==> src/rtl/dcache_controller_if.sv <==
// CPU request/response and data_memory block-port bundle for the data cache.
// master = CPU plus memory side, slave = the cache controller.
interface dcache_controller_if;
    logic         cpu_req;
    logic         cpu_we;
    logic [31:0]  cpu_addr;
    logic [31:0]  cpu_wdata;
    logic [31:0]  cpu_rdata;
    logic         cpu_ready;
    logic         cpu_busy;
    logic [31:0]  read_address;
    logic [127:0] read_data;
    logic [31:0]  write_address;
    logic [127:0] write_data;
    logic         mem_write;
    logic [4:0]   count;

    modport master (
        output cpu_req, cpu_we, cpu_addr, cpu_wdata, read_data,
        input  cpu_rdata, cpu_ready, cpu_busy, read_address,
               write_address, write_data, mem_write, count
    );

    modport slave (
        input  cpu_req, cpu_we, cpu_addr, cpu_wdata, read_data,
        output cpu_rdata, cpu_ready, cpu_busy, read_address,
               write_address, write_data, mem_write, count
    );
endinterface

==> src/rtl/dcache_controller.sv <==
// Direct-mapped write-back/write-allocate data cache; hit in 1 cycle, misses L+2 or 2L+3.
// The CPU stalls on cpu_busy; requests are only sampled in IDLE.
module dcache_controller #(
    parameter int LINES       = 16,
    parameter int MEM_LATENCY = 4
) (
    input  logic              clk,
    input  logic              reset,
    dcache_controller_if.slave bus
);
    localparam int IDX  = $clog2(LINES);
    localparam int TAGW = 30 - IDX;

    localparam logic [1:0] S_IDLE      = 2'd0;
    localparam logic [1:0] S_COMPARE   = 2'd1;
    localparam logic [1:0] S_WRITEBACK = 2'd2;
    localparam logic [1:0] S_ALLOCATE  = 2'd3;

    localparam logic [4:0] CNT_IDLE = 5'd31;
    localparam logic [4:0] CNT_LOAD = 5'(MEM_LATENCY);

    logic [1:0]       state_q, state_d;
    logic [4:0]       count_q, count_d;
    logic [31:0]      req_addr_q, req_addr_d;
    logic             req_we_q, req_we_d;
    logic [31:0]      req_wdata_q, req_wdata_d;
    logic [LINES-1:0] valid_q, valid_d;
    logic [LINES-1:0] dirty_q, dirty_d;
    logic [TAGW-1:0]  tag_q [LINES];
    logic [127:0]     data_q [LINES];
    logic [31:0]      rdata_q, rdata_d;
    logic [31:0]      rd_addr_q, rd_addr_d;
    logic [31:0]      wr_addr_q, wr_addr_d;
    logic [127:0]     wr_data_q, wr_data_d;

    logic [IDX-1:0]   req_idx;
    logic [TAGW-1:0]  req_tag;
    logic [1:0]       req_off;
    logic [TAGW-1:0]  line_tag;
    logic [127:0]     line_data;
    logic             hit;
    logic             line_we;
    logic [127:0]     line_d;
    logic             in_wb, in_alloc, in_cmp;

    assign req_idx   = req_addr_q[1+IDX:2];
    assign req_tag   = req_addr_q[31:2+IDX];
    assign req_off   = req_addr_q[1:0];
    assign line_tag  = tag_q[req_idx];
    assign line_data = data_q[req_idx];
    assign hit       = valid_q[req_idx] && (line_tag == req_tag);

    // Memory-facing outputs are suppressed in a reset cycle so nothing half-done is committed.
    assign in_wb    = (state_q == S_WRITEBACK) && !reset;
    assign in_alloc = (state_q == S_ALLOCATE) && !reset;
    assign in_cmp   = (state_q == S_COMPARE) && !reset;

    always_comb begin
        state_d     = state_q;
        count_d     = CNT_IDLE;
        req_addr_d  = req_addr_q;
        req_we_d    = req_we_q;
        req_wdata_d = req_wdata_q;
        valid_d     = valid_q;
        dirty_d     = dirty_q;
        line_we     = 1'b0;
        line_d      = line_data;
        case (state_q)
            S_IDLE: begin
                if (bus.cpu_req) begin
                    req_addr_d  = bus.cpu_addr;
                    req_we_d    = bus.cpu_we;
                    req_wdata_d = bus.cpu_wdata;
                    state_d     = S_COMPARE;
                end
            end
            S_COMPARE: begin
                if (hit) begin
                    state_d = S_IDLE;
                    if (req_we_q) begin
                        line_we = 1'b1;
                        line_d[{req_off, 5'd0} +: 32] = req_wdata_q;
                        dirty_d[req_idx] = 1'b1;
                    end
                end else if (valid_q[req_idx] && dirty_q[req_idx]) begin
                    state_d = S_WRITEBACK;
                    count_d = CNT_LOAD;
                end else begin
                    state_d = S_ALLOCATE;
                    count_d = CNT_LOAD;
                end
            end
            S_WRITEBACK: begin
                if (count_q == 5'd0) begin
                    state_d = S_ALLOCATE;
                    count_d = CNT_LOAD;
                end else begin
                    count_d = count_q - 5'd1;
                end
            end
            default: begin
                // The block is captured at count 1 so count never hits the commit value here.
                if (count_q == 5'd1) begin
                    line_we          = 1'b1;
                    line_d           = bus.read_data;
                    valid_d[req_idx] = 1'b1;
                    dirty_d[req_idx] = 1'b0;
                    state_d          = S_COMPARE;
                end else begin
                    count_d = count_q - 5'd1;
                end
            end
        endcase
    end

    always_comb begin
        rdata_d   = rdata_q;
        rd_addr_d = rd_addr_q;
        wr_addr_d = wr_addr_q;
        wr_data_d = wr_data_q;
        if (in_cmp && hit && !req_we_q)
            rdata_d = line_data[{req_off, 5'd0} +: 32];
        if (in_alloc)
            rd_addr_d = {req_addr_q[31:2], 2'b00};
        if (in_wb) begin
            wr_addr_d = {line_tag, req_idx, 2'b00};
            wr_data_d = line_data;
        end
    end

    always_ff @(posedge clk) begin
        if (reset) begin
            state_q     <= S_IDLE;
            count_q     <= CNT_IDLE;
            req_addr_q  <= '0;
            req_we_q    <= 1'b0;
            req_wdata_q <= '0;
            valid_q     <= '0;
            dirty_q     <= '0;
            rdata_q     <= '0;
            rd_addr_q   <= '0;
            wr_addr_q   <= '0;
            wr_data_q   <= '0;
        end else begin
            state_q     <= state_d;
            count_q     <= count_d;
            req_addr_q  <= req_addr_d;
            req_we_q    <= req_we_d;
            req_wdata_q <= req_wdata_d;
            valid_q     <= valid_d;
            dirty_q     <= dirty_d;
            rdata_q     <= rdata_d;
            rd_addr_q   <= rd_addr_d;
            wr_addr_q   <= wr_addr_d;
            wr_data_q   <= wr_data_d;
        end
    end

    // Tag/data storage needs no reset: valid bits gate every use.
    always_ff @(posedge clk) begin
        if (line_we && !reset) begin
            tag_q[req_idx]  <= req_tag;
            data_q[req_idx] <= line_d;
        end
    end

    assign bus.cpu_busy      = (state_q != S_IDLE);
    assign bus.cpu_ready     = in_cmp && hit;
    assign bus.cpu_rdata     = rdata_d;
    assign bus.count         = reset ? CNT_IDLE : count_q;
    assign bus.mem_write     = in_wb && (count_q == 5'd0);
    assign bus.read_address  = rd_addr_d;
    assign bus.write_address = wr_addr_d;
    assign bus.write_data    = wr_data_d;
endmodule

==> src/flat_wrapper.sv <==
// flat-port wrapper written by rule: the top's interface ports become plain ports
module dcache_controller_flat 
#(
    parameter int LINES       = 16,
    parameter int MEM_LATENCY = 4
)
  (clk, reset, bus_cpu_req, bus_cpu_we, bus_cpu_addr, bus_cpu_wdata, bus_read_data, bus_cpu_rdata, bus_cpu_ready, bus_cpu_busy, bus_read_address, bus_write_address, bus_write_data, bus_mem_write, bus_count);
  dcache_controller_if bus_i ();
  input  logic clk;
  input  logic reset;
  input wire logic [$bits(bus_i.cpu_req)-1:0] bus_cpu_req;
  input wire logic [$bits(bus_i.cpu_we)-1:0] bus_cpu_we;
  input wire logic [$bits(bus_i.cpu_addr)-1:0] bus_cpu_addr;
  input wire logic [$bits(bus_i.cpu_wdata)-1:0] bus_cpu_wdata;
  input wire logic [$bits(bus_i.read_data)-1:0] bus_read_data;
  output wire logic [$bits(bus_i.cpu_rdata)-1:0] bus_cpu_rdata;
  output wire logic [$bits(bus_i.cpu_ready)-1:0] bus_cpu_ready;
  output wire logic [$bits(bus_i.cpu_busy)-1:0] bus_cpu_busy;
  output wire logic [$bits(bus_i.read_address)-1:0] bus_read_address;
  output wire logic [$bits(bus_i.write_address)-1:0] bus_write_address;
  output wire logic [$bits(bus_i.write_data)-1:0] bus_write_data;
  output wire logic [$bits(bus_i.mem_write)-1:0] bus_mem_write;
  output wire logic [$bits(bus_i.count)-1:0] bus_count;
  assign bus_i.cpu_req = bus_cpu_req;
  assign bus_i.cpu_we = bus_cpu_we;
  assign bus_i.cpu_addr = bus_cpu_addr;
  assign bus_i.cpu_wdata = bus_cpu_wdata;
  assign bus_i.read_data = bus_read_data;
  assign bus_cpu_rdata = bus_i.cpu_rdata;
  assign bus_cpu_ready = bus_i.cpu_ready;
  assign bus_cpu_busy = bus_i.cpu_busy;
  assign bus_read_address = bus_i.read_address;
  assign bus_write_address = bus_i.write_address;
  assign bus_write_data = bus_i.write_data;
  assign bus_mem_write = bus_i.mem_write;
  assign bus_count = bus_i.count;
  dcache_controller #(.LINES(LINES), .MEM_LATENCY(MEM_LATENCY)) u_core (.clk(clk), .reset(reset), .bus(bus_i));
endmodule
==> config.mk <==
export PLATFORM = asap7
export DESIGN_NAME = dcache_controller_flat
export DESIGN_NICKNAME = d
export VERILOG_FILES = /design/src/rtl/dcache_controller_if.sv /design/src/rtl/dcache_controller.sv /design/src/flat_wrapper.sv
export SDC_FILE = /design/constraint.sdc
export NUM_CORES = 2
export LEC_CHECK = 0
export ABC_AREA = 1
export BUFFER_PORTS_ARGS = -buffer_cell BUFx2_ASAP7_75t_R
export CORE_AREA = 1 1 71.4 71.6
export CORNER = WC
export CTS_BUF_LIST = BUFx8_ASAP7_75t_R
export CTS_CLUSTER_SIZE = 20
export DETAILED_ROUTE_END_ITERATION = 10
export DIE_AREA = 0 0 72.4 72.6
export PLACE_DENSITY_LB_ADDON = 0.2
export SETUP_SLACK_MARGIN = 50.0
export SYNTH_ARGS = -nofsm -noshare
export SYNTH_HDL_FRONTEND = slang
export SYNTH_SLANG_ARGS = --single-unit
==> constraint.sdc <==
# times in ps, capacitances in fF
create_clock -name clk -period 2030 [get_ports clk]
set_clock_uncertainty 10 [all_clocks]
set_input_delay 406 -clock clk [delete_from_list [all_inputs] [get_ports clk]]
set_output_delay 406 -clock clk [all_outputs]
set_load 1 [all_outputs]
# == After elaboration in Yosys (flattened, before gate mapping) ==
# Memories as Yosys holds them, arrays and structs flattened. A register that Yosys moved wholly into a read port is not among the register bits.
# Cells that the tools add are included.
# op_classes
n_addsub,2
multipliers,0
n_div,0
magnitude_cmp,2
n_eq_ne,9
shifts,3
muxes,40
n_bitwise,6
n_reduce_logical,23
# ops
operator,count
$mux 128,4
$pmux 128 s2,1
$bwmux 128,1
$shift 32x9->128 const A,1
$shiftx 128x8->32,1
$shiftx 32x9->128,1
$mux 32,3
$mux 16,3
$or 16x16->16,2
$pmux 16 s2,1
$eq 26x26->1,1
$mux 5,4
$and 16x16->16,1
$mux 4,4
$not 16->16,1
$pmux 5 s3,1
$logic_and 1x1->1,10
$mux 1,9
$neg 7->9,1
$bmux 1 s4,2
$mux 2,4
$pmux 2 s3,1
$eq 5x1->1 const B,1
$logic_not 5->1,1
19 further kinds,26
# totals
register_bits,328
latchBits,0
mem_bits_rw,2464
mem_bits_ro,0
wordCells,98
memories,2
# mem_list
memory,depth,width,read_ports,rd_clocked_by_memory_dff,write_ports,line_no,rtl
u_core.data_q,16,128,1,1,1,dcache_controller.sv:30,logic [127:0] data_q [LINES];
u_core.tag_q,16,26,1,1,1,dcache_controller.sv:29,logic [TAGW-1:0] tag_q [LINES];

# == Depth between registers and ports, before layout ==
# logic_depth
word_depth,8
ltp_mapped,24
ltp_nobuf,17

# == Worst setup path after synthesis ==
# Ideal clock, no wire load.
# synth_timing
path_kind,input port to output port
from,input reset
to,output bus_cpu_rdata[11]
arrival_ps,699.1
required_time_ps,1614.0
path_slack_ps,914.9
cell_stages,7
cell_sequence,INVx1 -> AND3x1 -> NAND3x1 -> NOR2x1 -> BUFx2 -> OAI21x1 -> NAND2x1
# synth_via
elab_chain_len,5
# synth_rtl
item,line_no,rtl
start: declaration,flat_wrapper.sv:10,input logic reset;
$logic_not 1->1,dcache_controller.sv:56,assign in_cmp = (state_q == S_COMPARE) && !reset;
$logic_and 1x1->1,dcache_controller.sv:56,
$logic_and 1x1->1 (2 in a row),dcache_controller.sv:121,if (in_cmp && hit && !req_we_q)
$mux 32,dcache_controller.sv:121,
end: declaration,flat_wrapper.sv:16,output wire logic [$bits(bus_i.cpu_rdata)-1:0] bus_cpu_rdata;
# Every way passes these cells.

==> metrics.md <==
| Metric | Value |
|---|---|
| Crit-path max FO | `44` |
| Non-Filler Instances | `18547` |
| Clk pwr share | `0.351` |
| Post-Place Cells | `17901` |
| Clock Latency Late Sink | `207 ps` |
| Cells after synthesis | `17876` |
| FFs w/ async S/R, synth | `0` |
| Grt M3 use | `0.288` |
| Crit Path Category | `reg -> out` |
| Final nets | `17680` |
| CP Launch Type | `flop` |
| GR Util M4 | `0.0798` |
| Pin count of the biggest net entering global routing | `104` |
| Maximum VDD drop | `0.868 mV` |
| # rows | `261` |
| First-pass DRT Iterations | `6` |
| Top-area cell type share of the netlist area | `0.367` |
| IO Pins | `428` |
| Fin util | `0.460` |
| Port Buffer Count | `427` |
| Routed WL | `71200 microns` |
| R2R Setup Slk | `403 ps` |
| Hold Slack | `65.9 ps` |
| Combinational share of power | `0.228` |
| Area leader, netlist | `DFFHQNx1` |
| CTS tree | `done` |
| GRT Total Usage | `0.156` |
| Int Power | `2110 uW` |
| HP Start | `u_core.tag_q[10][22]` |
| Worst EP required | `1614 ps` |
| DRT antenna net count | `0` |
| Postcts setup bufs | `0` |
| Initial Util | `0.448` |
| Share of cells above drive strength 1 | `0.142` |
| First-pass GRT wire length | `97800 microns` |
| Resize count post-CTS | `0` |
| GR Util M2 | `0.381` |
| Hold Crit Class | `reg -> reg` |
| Vias in the first global route | `135814` |
| Final setup fails | `0` |
| Die area | `5260 sq um` |
| Final period util | `0.946` |
| Final GP Congestion | `0.620` |
| Die Wd | `72.4 microns` |
| Slew headroom | `0.00779` |
| Hold_buf cts | `0` |
| Syn_nets | `18072` |
| Fmax | `521 MHz` |
| Number of fill cells | `25709` |
| Clk slew on worst S/H paths | `22 ps` |
| FF-to-FF End | `u_core.data_q[7][97]` |
| Die height | `72.6 microns` |
| Synthesized flop and latch total | `2796` |
| Hold Violations, Final | `0` |
| Ranking of synthesized cells by area | `DFFHQNx1 37%, OAI21x1 26%, AO21x1 7.5%` |
| Via count | `167489` |
| Core Area | `4960 sq um` |
| H-tree depth | `5` |
| Ant diodes | `0` |
| CP endpoint kind | `output pin` |
| Clock sink count | `2796` |
| Slew Limit Fails | `0` |
| FF-to-FF path depth | `21` |
| Tot Pwr | `3130 uW` |
| Top_reg_cell synth | `DFFHQNx1` |
| Synth top cells by count | `4967 x OAI21x1, 2796 x DFFHQNx1, 2573 x INVx1` |
| Most frequent cell after synthesis | `OAI21x1` |
| Max-Cap Viols | `0` |
| Clock tree buffer depth | `4` |
| Drt via density | `9.03` |
| Sequential area share after synthesis | `0.367` |
| Yosys warns | `1` |
| Drt drc | `0` |
| CP endpoint | `bus_cpu_rdata[9]` |
| Slew @ Worst Pin | `318 ps` |
| Busiest grt layer | `M2` |
| Post-route minimum period | `1919 ps` |
| TritonCTS buffer count | `364` |
| Sw Pwr | `990 uW` |
| Pwr Density | `1370 nW/um^2` |
| Layout area overhead | `2.84%` |
| Post-DP HPWL | `45200 microns` |
| Total gr overflow | `0` |
| Multi-input logic area | `1150 sq um` |
| FF+latch area | `815 sq um` |
| Sequential Power Share | `0.421` |
| Syn Std Cell Area | `2220 sq um` |
| Setup TNS | `0 ps` |
| Syn Area/Cell | `0.124 sq um` |
| First DRT Iteration DRCs | `2847` |
| Synth unique cells | `37` |
| Status | `finished clean` |
| Wire per inst | `3.84 microns` |
| CTS root buffer | `BUFx8` |
| Static Leakage | `29.6 uW` |
| RSZ-0062 raised after global routing | `false` |
| Switching portion of total power | `0.317` |
| WP data arrival | `1503 ps` |
==> logic make-up after synthesis <==
family	share of synthesized area
buffers and inverters	0.113
XOR/XNOR	0.000361
AND/OR/NAND/NOR	0.120
AO/OA/AOI/OAI	0.399
flip-flops	0.367
==> final cells by class <==
class	count	area share
multi-input combinational	10732	0.505
sequential	2796	0.357
inverter	2585	0.0505
timing repair buffer	1005	0.0376
clock buffer	451	0.0346
tap	785	0.0100
clock inverter	193	0.00473
==> power groups by stage <==
stage,logic [uW],clock network (uW),registers [uW]
6_report,712,1100,1320
3_3_place_gp,697,0,1360
3_5_place_dp,697,0,1360
2_1_floorplan,548,0,1350
4_1_cts,698,1090,1320
5_1_grt,728,1140,1320
==> flip-flops by register name (all words and copies together), names as in the netlist, named ones only <==
name / flops
u_core.count_q: 5
u_core.data_q: 2048
u_core.dirty_q: 16
u_core.rd_addr_q: 32
u_core.rdata_q: 32
u_core.req_addr_q: 32
u_core.req_wdata_q: 32
u_core.req_we_q: 1
u_core.state_q: 2
u_core.tag_q: 416
u_core.valid_q: 16
u_core.wr_addr_q: 32
u_core.wr_data_q: 128
==> layer usage <==
metal | wire length [microns] | share of wire
M2 | 26600 | 0.37
M3 | 31400 | 0.44
M4 | 12000 | 0.17
M5 | 1220 | 0.017
M6 | 21 | 0.00029
M7 | 3 | 0.000042
==> cells in the final DEF (no fill, tap or decap), types with 87 or more instances in the layout <==
| master | n |
|---|---|
| AND2x2 | 395 |
| AND3x1 | 226 |
| AO21x1 | 1908 |
| AO32x1 | 87 |
| AOI21x1 | 462 |
| BUFx2 | 696 |
| BUFx3 | 96 |
| BUFx5 | 160 |
| BUFx8 | 451 |
| DFFHQNx1 | 2791 |
| INVx1 | 2657 |
| NAND2x1 | 752 |
| NAND3x1 | 463 |
| NOR2x1 | 631 |
| OA21x2 | 393 |
| OAI21x1 | 4967 |
| OR3x1 | 125 |
==> worst min path at each step <==
stage	end	slack, ps	depth (start not counted)
4_1_cts	u_core.tag_q[10][22]	67	1
2_1_floorplan	u_core.tag_q[4][11]	63	1
3_3_place_gp	u_core.tag_q[11][18]	66	1
3_5_place_dp	u_core.tag_q[10][22]	66	1
6_report	u_core.tag_q[10][22]	66	1
5_1_grt	u_core.tag_q[15][18]	68	1
==> critical path: stages (launching register included) <==
cell	delay [ps]
DFFHQNx3	169
BUFx5	128
BUFx2	147
AOI21x1	43
AOI21x1	29
OAI21x1	25
AOI21x1	29
NOR2x1	44
AOI21x1	26
NAND2x1	20
NOR2x1	21
NAND2x1	17
NOR2x1	56
NAND3x1	59
NOR2x1	154
BUFx3	127
OAI21x1	51
NAND2x1	34
BUFx2	34
==> per-stage QoR <==
step	instance area [sq um]	setup slack, ps
CTS	2280	133
finish	2280	111
floorplan	2220	915
global route	2280	66.8
detailed placement	2190	375
global placement	2190	380
Note: power is estimated with default switching activity, not from simulation.
